<file path="src/rtl/uart_rx_buffer_if.sv">
// Receive-buffer bus: write side from the UART receiver, read side to the consumer,
// plus status and sticky error flags. The buffer uses the slave modport.
interface uart_rx_buffer_if #(
    parameter int DATA_WIDTH = 8,
    parameter int DEPTH      = 32
);
    logic                     flush;
    logic                     wr_en;
    logic [DATA_WIDTH-1:0]    wr_data;
    logic                     rd_en;
    logic [DATA_WIDTH-1:0]    rd_data;
    logic                     rd_valid;
    logic                     full;
    logic                     empty;
    logic                     almost_full;
    logic                     almost_empty;
    logic [$clog2(DEPTH):0]   level;
    logic                     overflow;
    logic                     underflow;
    logic                     clr_err;

    modport master (
        output flush, wr_en, wr_data, rd_en, clr_err,
        input  rd_data, rd_valid, full, empty, almost_full, almost_empty,
               level, overflow, underflow
    );

    modport slave (
        input  flush, wr_en, wr_data, rd_en, clr_err,
        output rd_data, rd_valid, full, empty, almost_full, almost_empty,
               level, overflow, underflow
    );
endinterface

</file>
<file path="src/rtl/uart_rx_buffer.sv">
// UART receive FIFO with wrap-bit pointers, level/threshold flags and sticky errors.
// Define UART_RX_BUFFER_FWFT_EN for first-word-fall-through reads (default: registered reads).
module uart_rx_buffer #(
    parameter int DATA_WIDTH = 8,
    parameter int DEPTH      = 32,
    parameter int AF_LEVEL   = DEPTH - 4,
    parameter int AE_LEVEL   = 4
) (
    input  logic               clk,
    input  logic               rstn,
    uart_rx_buffer_if.slave    bus
);
    localparam int AW = $clog2(DEPTH);
    localparam int PW = AW + 1;
    localparam logic [PW-1:0] AF_THR = PW'(AF_LEVEL);
    localparam logic [PW-1:0] AE_THR = PW'(AE_LEVEL);

    logic [DATA_WIDTH-1:0] mem [DEPTH];
    logic [PW-1:0]         wr_ptr;
    logic [PW-1:0]         rd_ptr;
    logic [PW-1:0]         level;
    logic                  full;
    logic                  empty;
    logic                  rd_acc;
    logic                  wr_acc;
    logic                  ovf_evt;
    logic                  unf_evt;
    logic                  overflow;
    logic                  underflow;

    assign empty = (wr_ptr == rd_ptr);
    assign full  = (wr_ptr[AW-1:0] == rd_ptr[AW-1:0]) && (wr_ptr[AW] != rd_ptr[AW]);
    assign level = wr_ptr - rd_ptr;

    // A write into a full buffer is still accepted when a read frees the slot that cycle.
    assign rd_acc  = bus.rd_en && !empty && !bus.flush;
    assign wr_acc  = bus.wr_en && (!full || rd_acc) && !bus.flush;
    assign ovf_evt = bus.wr_en && full && !rd_acc && !bus.flush;
    assign unf_evt = bus.rd_en && empty && !bus.flush;

    always_ff @(posedge clk or negedge rstn) begin
        if (!rstn) begin
            wr_ptr <= '0;
            rd_ptr <= '0;
        end else if (bus.flush) begin
            wr_ptr <= '0;
            rd_ptr <= '0;
        end else begin
            if (wr_acc) wr_ptr <= wr_ptr + 1'b1;
            if (rd_acc) rd_ptr <= rd_ptr + 1'b1;
        end
    end

    always_ff @(posedge clk) begin
        if (wr_acc && rstn) mem[wr_ptr[AW-1:0]] <= bus.wr_data;
    end

    always_ff @(posedge clk or negedge rstn) begin
        if (!rstn) begin
            overflow  <= 1'b0;
            underflow <= 1'b0;
        end else begin
            if (ovf_evt)          overflow <= 1'b1;
            else if (bus.clr_err) overflow <= 1'b0;
            if (unf_evt)          underflow <= 1'b1;
            else if (bus.clr_err) underflow <= 1'b0;
        end
    end

`ifdef UART_RX_BUFFER_FWFT_EN
    // Head entry is presented directly; zero while empty so reset shows rd_data = 0.
    assign bus.rd_data  = empty ? '0 : mem[rd_ptr[AW-1:0]];
    assign bus.rd_valid = !empty;
`else
    logic [DATA_WIDTH-1:0] rd_q;
    logic                  rd_v;

    always_ff @(posedge clk or negedge rstn) begin
        if (!rstn) begin
            rd_q <= '0;
            rd_v <= 1'b0;
        end else begin
            rd_v <= rd_acc;
            if (rd_acc) rd_q <= mem[rd_ptr[AW-1:0]];
        end
    end

    assign bus.rd_data  = rd_q;
    assign bus.rd_valid = rd_v;
`endif

    assign bus.full         = full;
    assign bus.empty        = empty;
    assign bus.level        = level;
    assign bus.almost_full  = (level >= AF_THR);
    assign bus.almost_empty = (level <= AE_THR);
    assign bus.overflow     = overflow;
    assign bus.underflow    = underflow;
endmodule

</file>
<file path="src/flat_wrapper.sv">
// flat-port wrapper written by rule: the top's interface ports become plain ports
module uart_rx_buffer_flat 
#(
    parameter int DATA_WIDTH = 8,
    parameter int DEPTH      = 32,
    parameter int AF_LEVEL   = DEPTH - 4,
    parameter int AE_LEVEL   = 4
)
  (clk, rstn, bus_flush, bus_wr_en, bus_wr_data, bus_rd_en, bus_clr_err, bus_rd_data, bus_rd_valid, bus_full, bus_empty, bus_almost_full, bus_almost_empty, bus_level, bus_overflow, bus_underflow);
  uart_rx_buffer_if #(.DATA_WIDTH(DATA_WIDTH), .DEPTH(DEPTH)) bus_i ();
  input  logic clk;
  input  logic rstn;
  input wire logic [$bits(bus_i.flush)-1:0] bus_flush;
  input wire logic [$bits(bus_i.wr_en)-1:0] bus_wr_en;
  input wire logic [$bits(bus_i.wr_data)-1:0] bus_wr_data;
  input wire logic [$bits(bus_i.rd_en)-1:0] bus_rd_en;
  input wire logic [$bits(bus_i.clr_err)-1:0] bus_clr_err;
  output wire logic [$bits(bus_i.rd_data)-1:0] bus_rd_data;
  output wire logic [$bits(bus_i.rd_valid)-1:0] bus_rd_valid;
  output wire logic [$bits(bus_i.full)-1:0] bus_full;
  output wire logic [$bits(bus_i.empty)-1:0] bus_empty;
  output wire logic [$bits(bus_i.almost_full)-1:0] bus_almost_full;
  output wire logic [$bits(bus_i.almost_empty)-1:0] bus_almost_empty;
  output wire logic [$bits(bus_i.level)-1:0] bus_level;
  output wire logic [$bits(bus_i.overflow)-1:0] bus_overflow;
  output wire logic [$bits(bus_i.underflow)-1:0] bus_underflow;
  assign bus_i.flush = bus_flush;
  assign bus_i.wr_en = bus_wr_en;
  assign bus_i.wr_data = bus_wr_data;
  assign bus_i.rd_en = bus_rd_en;
  assign bus_i.clr_err = bus_clr_err;
  assign bus_rd_data = bus_i.rd_data;
  assign bus_rd_valid = bus_i.rd_valid;
  assign bus_full = bus_i.full;
  assign bus_empty = bus_i.empty;
  assign bus_almost_full = bus_i.almost_full;
  assign bus_almost_empty = bus_i.almost_empty;
  assign bus_level = bus_i.level;
  assign bus_overflow = bus_i.overflow;
  assign bus_underflow = bus_i.underflow;
  uart_rx_buffer #(.DATA_WIDTH(DATA_WIDTH), .DEPTH(DEPTH), .AF_LEVEL(AF_LEVEL), .AE_LEVEL(AE_LEVEL)) u_core (.clk(clk), .rstn(rstn), .bus(bus_i));
endmodule
</file>
<file path="config.mk">
export PLATFORM = ihp-sg13g2
export DESIGN_NAME = uart_rx_buffer_flat
export DESIGN_NICKNAME = d
export VERILOG_FILES = /design/src/rtl/uart_rx_buffer_if.sv /design/src/rtl/uart_rx_buffer.sv /design/src/flat_wrapper.sv
export SDC_FILE = /design/constraint.sdc
export NUM_CORES = 1
export LEC_CHECK = 0
export ABC_CLOCK_PERIOD_IN_PS = 2130
export BUFFER_PORTS_ARGS = -buffer_cell sg13g2_buf_4
export CORE_MARGIN = 20
export CORE_UTILIZATION = 25
export CTS_BUF_LIST = sg13g2_buf_4
export DETAILED_ROUTE_END_ITERATION = 8
export PLACE_DENSITY = 0.42
export SETUP_SLACK_MARGIN = 0.15
export SYNTH_ARGS = -nofsm -noshare
export SYNTH_HDL_FRONTEND = slang
export SYNTH_SLANG_ARGS = --single-unit
</file>
<file path="constraint.sdc">
create_clock -name clk -period 2.13 [get_ports clk]
set_input_delay 0.213 -clock clk [delete_from_list [all_inputs] [get_ports clk]]
set_output_delay 0.213 -clock clk [all_outputs]
set_load 0.05 [all_outputs]
</file>
==> reports/qor.txt, run 1 <==
Tot Pwr: 11590 µW
routed wl Metal4: 323 µm
required time worst endpoint: 1.92 ns
Startpoint Class: register
Max Root-Sink Buffers: 3
post-place setup slack: 0.03622 ns
later-pin clock latency in the skew report: 0.45 ns
Inst Count DP: 1237
Die ar.: 123100 µm²
final setup vio count: 0
flops & latches, synth: 279
CP Class: reg -> out
Top Ports: 35
fin crit share: 88.86%
post-layout minimum cycle time: 1.893 ns
Layout Nets: 1342
number of global-route vias before repair: 8863
Remaining Overflow, GRT: 0
fraction of layout cells with a size suffix above 1: 11.40%
Tap Cells: 0
drt total wl: 51.56 mm
setup TNS: 0 ns
I/O Buffers: 34
cell taking the most area after synthesis: dfrbpq_1
Vias/cell: 5.768
CTS tree: built
initial antenna violation count: 1
core area: 95090 µm²
Worst Hold Class: reg -> reg
Least-Margin Pin Slew: 0.6246 ns
Placer Congestion: 0.4634
Peak Freq: 528.3 MHz
Netlist Area Pre-Place: 24150 µm²
Avg Inst Size Synth: 25.59 µm²
WL Metal2: 25.46 mm
Seq/Total Area, Yosys: 56.59%
Die W: 350.8 µm
Via Count: 7891
DR pass1 iterations: 6
CTS Buf Count: 63
Avg WL per Cell: 37.69 µm
Slew Viols, Final: 0
Root Buffer: buf_4
post-route setup slack: 0.2372 ns
effective utilization at floorplan: 25.40%
htree depth: 3
Fin Hold WS: 0.2995 ns
diode count: 0
top cell type's share of synthesized area: 56.59%
largest net degree at the start of global routing: 9
CP Max Fanout: 3
Reg clk slew, reported paths: 0.05 ns
max-fanout violation count: 0
RSZ-0062 raised after global routing: true
Max VDD drop: 7788 µV
ys flop type: dfrbpq_1
Final ANT Viol Nets: 0
DRC: 0
total track usage: 5.525%
Unique masters post-synth: 33
commonest non-fill, non-tap cell in the layout: dfrbpq_1
DRT iter0 DRCs: 246
Rel. slew slack: 75.09%
Synth Instances: 944
max-cap viol count: 0
global-route wire length before repair: 74.25 mm
Hold Fails Final Rpt: 0
synth warn: 1
Placement Rows: 81
Clock Skews: 0.03290 ns
clock sink count: 279
status: completed
top cells by area, synth: dfrbpq_1, mux2_1, mux4_1
synth-to-layout area growth: 15.81%
hpwl dp: 37.53 mm
Leakage: 4.313 µW
DR WL Metal3: 25.76 mm
endpoint class of the critical path: primary output
Arrival @ worst endpoint: 1.68 ns
Die Height: 350.8 µm
PD cells: 414.3 nW/µm²
most frequent cells in the layout: dfrbpq_1, mux2_1, tiehi, buf_4, buf_1
non-filler instance count after layout: 1368
[power breakdown]
part	internal (µW)	total (µW)	switching (µW)
Combinational	724	1440	716
Sequential	7420	7540	124
Clock	1190	2600	1410
Total	9330	11600	2250
[worst paths after layout]
kind                                      from               endpoint  slack, ns  depth (start not counted)
max                           u_core.wr_ptr[0]        bus_almost_full       0.24                          8
min in group asynchronous                 rstn    u_core.bus.overflow       0.35                          2
min                        u_core.bus.overflow    u_core.bus.overflow       0.30                          2
min reg2reg                u_core.bus.overflow    u_core.bus.overflow       0.30                          2
max in group asynchronous                 rstn  u_core.bus.rd_data[7]       0.83                          5
max reg2reg                   u_core.wr_ptr[3]      u_core.mem[11][0]       0.26                          6
[synthesized netlist by cell type, types with 9 or more instances]
cell type and n:
a21oi_1 10, buf_1 51, buf_2 39, buf_4 12
dfrbpq_1 279, mux2_1 270, mux4_1 65, nand2_1 25
nand2b_1 23, nand3_1 9, nor2_1 25, nor2b_1 16
nor4_1 10, o21ai_1 28, or2_1 21, xnor2_1 9
xor2_1 11
[metrics by stage]
| step | util [%] | cell area [µm²] |
|---|---|---|
| finish | 29.42 | 27970 |
| global route | 29.42 | 27970 |
| CTS | 29.25 | 27810 |
| detailed placement | 27.72 | 26360 |
| global placement | 27.72 | 26360 |
| floorplan | - | 26010 |
[layout make-up]
class / count / area, µm²
tie cells: 256 / 1858
fillers: 6235 / 67110
clock buffers: 65 / 943.5
inverters: 6 / 32.66
clock inverters: 40 / 243.1
multi-input cells: 553 / 9517
flip-flops and latches: 279 / 13670
repair buffers: 169 / 1706
[routing by layer]
| layer | part of all wire [%] | up-vias | GRT usage (%) |
|---|---|---|---|
| Metal1 | - | 4219 | - |
| Metal2 | 49 | 3630 | 12.07 |
| Metal3 | 50 | 40 | 10.17 |
| Metal4 | 0.63 | 2 | 0 |
| Metal5 | 0.027 | - | 0 |
[sequential cells by signal, indices dropped and copies added, names as in the netlist]
| name | count |
|---|---|
| u_core.bus.rd_valid | 1 |
| u_core.mem | 256 |
| u_core.bus.rd_data | 8 |
| u_core.bus.underflow | 1 |
| u_core.wr_ptr | 6 |
| u_core.rd_ptr | 6 |
| u_core.bus.overflow | 1 |
[what timing repair did]
| action | CTS | global route |
|---|---|---|
| pin swaps | 4 | 6 |
| hold buffers | 12 | 1 |
| setup buffers | 3 | 10 |
| endpoints found under the setup margin | 14 | 38 |
| gates resized for setup | 12 | 17 |
| endpoints found under the hold margin | 32 | 4 |
[logic make-up after synthesis]
| group | Yosys count | synth area share [%] |
|---|---|---|
| other | 1 | 0.03005 |
| buffers and inverters | 111 | 4.147 |
| multiplexers | 335 | 30.54 |
| AO/OA/AOI/OAI | 41 | 1.593 |
| XOR/XNOR | 20 | 1.202 |
| flip-flops | 279 | 56.59 |
| AND/OR/NAND/NOR | 157 | 5.904 |
[critical path, cell delays in order, from the launching register on]
cell      delay [ns]
dfrbpq_2        0.20
buf_8           0.07
nand2b_1        0.10
a221oi_1        0.20
a21oi_2         0.09
a21oi_2         0.09
xor2_1          0.20
a21o_1          0.18
buf_8           0.10
(Power assumes the default switching activity.)
==> run 2: changes to the inputs <==
--- a/config.mk
+++ b/config.mk
@@ -7,11 +7,12 @@
 export LEC_CHECK = 0
 export ABC_CLOCK_PERIOD_IN_PS = 2130
 export BUFFER_PORTS_ARGS = -buffer_cell sg13g2_buf_4
+export CAP_MARGIN = 20
 export CORE_MARGIN = 20
 export CORE_UTILIZATION = 25
 export CTS_BUF_LIST = sg13g2_buf_4
+export CTS_CLUSTER_DIAMETER = 50
 export DETAILED_ROUTE_END_ITERATION = 8
-export PLACE_DENSITY = 0.42
 export SETUP_SLACK_MARGIN = 0.15
 export SYNTH_ARGS = -nofsm -noshare
 export SYNTH_HDL_FRONTEND = slang
==> run 2 against run 1 <==
  * Sequential share of layout area grew 0.76 points
  * Clock-buffer cell count shrank 8
  * Register-to-register slack is essentially flat
  * Sequential power is essentially flat
  * Hold slack lost 0.26 ns
  * Critical path depth shrank 2
  * Cell count shrank 3.9%
  * Combinational power shrank 3%
  * Largest power group unchanged
==> reports/qor.txt, run 2 (synthesis gave the netlist of run 1 again) <==
status: completed
Vias/cell: 5.946 (+3.1%)
DR pass1 iterations: 4 (-2)
Final Util: 28.97% (-0.44 points)
Avg WL per Cell: 33.19 µm (-12%)
htree depth: 3 (unchanged)
fin crit share: 88.08% (-0.79 points)
Layout Nets: 1302 (-3.0%)
later-pin clock latency in the skew report: 0.40 ns (-0.05 ns)
most frequent cells in the layout: dfrbpq_1, mux2_1, tiehi, buf_4, buf_1
setup TNS: 0 ns (unchanged)
Remaining Overflow, GRT: 0 (unchanged)
Max Root-Sink Buffers: 3 (unchanged)
largest net degree at the start of global routing: 9 (unchanged)
CTS Buf Count: 52 (-17%)
Via Count: 7813 (-0.99%)
post-place setup slack: 0.1809 ns (+0.1447 ns)
synth-to-layout area growth: 14.06%
Hold Fails Final Rpt: 0 (unchanged)
Root Buffer: buf_4
required time worst endpoint: 2.41 ns (+0.49 ns)
CP Max Fanout: 8 (+5)
I/O Buffers: 34 (unchanged)
Final ANT Viol Nets: 0 (unchanged)
final setup vio count: 0 (unchanged)
Slew Viols, Final: 0 (unchanged)
max FFs per register: 256 (unchanged)
PD cells: 410.5 nW/µm² (-0.90%)
Placer Congestion: 0.4577 (-1.2%)
area of placed instances: 26190 µm² (-0.63%)
Reg clk slew, reported paths: 0.05 ns (about the same)
CP Class: reg -> reg
CTS tree: built
Die Height: 350.8 µm (unchanged)
max-fanout violation count: 0 (unchanged)
clock sink count: 279 (unchanged)
drt total wl: 43.61 mm (-15%)
Arrival @ worst endpoint: 2.16 ns (+0.48 ns)
endpoint class of the critical path: register
Tap Cells: 0 (unchanged)
Peak Freq: 533.0 MHz (+0.89%)
Worst Hold Class: in -> reg
DRT iter0 DRCs: 303 (+23%)
post-layout minimum cycle time: 1.876 ns (-0.01676 ns)
post-route setup slack: 0.2540 ns (+0.01676 ns)
max-cap viol count: 0 (unchanged)
commonest non-fill, non-tap cell in the layout: dfrbpq_1
Die W: 350.8 µm (unchanged)
DRC: 0 (unchanged)
global-route wire length before repair: 65.25 mm (-12%)
RSZ-0062 raised after global routing: true
fraction of layout cells with a size suffix above 1: 10.43% (-0.98 points)
Placement Rows: 81 (unchanged)
Leakage: 4.354 µW (+0.96%)
Top Ports: 35 (unchanged)
final instance area: 27550 µm² (-1.5%)
total track usage: 4.603% (-0.92 points)
Max VDD drop: 7989 µV (+2.6%)
Least-Margin Pin Slew: 0.4810 ns (-0.1436 ns)
initial antenna violation count: 0 (-1)
Die ar.: 123100 µm² (unchanged)
Rel. slew slack: 80.82% (+5.7 points)
hpwl dp: 32.21 mm (-14%)
core area: 95090 µm² (unchanged)
Startpoint Class: register
effective utilization at floorplan: 25.40% (unchanged)
Clock Skews: 0.02067 ns (-0.01223 ns)
diode count: 0 (unchanged)
number of global-route vias before repair: 8608 (-2.9%)
# fillers: 6161 (-1.2%)
==> run 2: cell types whose count changed in the layout (fill, tap and decap cells not counted), moves of 5 or more <==
cell	change
inv_2	-5
buf_2	-19
buf_1	-6
inv_4	+6
inv_1	-21
buf_4	-8
==> run 2: cell type report <==
class	instances	area [µm²]	area share, %
inverters	6	38.10	0.1383
repair buffers	140	1410	5.117
tie cells	256	1858	6.744
flip-flops and latches	279	13680	49.64
multi-input cells	553	9535	34.61
clock buffers	57	827.4	3.003
clock inverters	23	206.8	0.7508
==> run 2: final timing paths <==
path | from | endpoint | slack [ns] | cells past startpoint
max | u_core.rd_ptr[4] | u_core.mem[28][1] | 0.25 | 6
max reg2reg | u_core.rd_ptr[4] | u_core.mem[28][1] | 0.25 | 6
max in group asynchronous | rstn | u_core.bus.rd_data[1] | 0.89 | 5
min | bus_wr_data[7] | u_core.mem[28][7] | 0.04 | 2
min reg2reg | u_core.bus.underflow | u_core.bus.underflow | 0.30 | 2
min in group asynchronous | rstn | u_core.bus.overflow | 0.39 | 2
==> run 2: through the flow <==
step / hold WS [ns] / cells / power [µW]
global placement: 0.2826 / 1216 / 8992
detailed placement: 0.2839 / 1216 / 9002
CTS: 0.01120 / 1305 / 11340
finish: 0.04309 / 1314 / 11310
global route: 0.003007 / 1314 / 11650
floorplan: 0.2985 / 1199 / 8574
==> run 2: timing repair <==
item,4_1_cts,5_1_grt
setup endpoints to repair,3,94
gates resized for setup,4,18
pin swaps,2,4
hold buffers,7,4
setup buffers,2,5
hold endpoints to repair,13,5
==> run 2: critical path, stage by stage (launching register included) <==
cell	delay (ns)
dfrbpq_1	0.26
xor2_1	0.23
nor4_2	0.11
nand3_1	0.13
and4_1	0.33
nand2_1	0.47
mux2_1	0.23
==> run 2: layer usage <==
| metal | part of all wire, % | wire length, µm | track usage, % |
|---|---|---|---|
| Metal2 | 53 | 22980 | 10.87 |
| Metal5 | 0 | 0 | 0 |
| Metal3 | 46 | 20270 | 7.821 |
| Metal4 | 0.81 | 353 | 0 |
==> run 2: power by group <==
part           internal (µW)  switching, µW
clock                   1070           1320
combinational            710            678
sequential              7410            126
total                   9180           2120
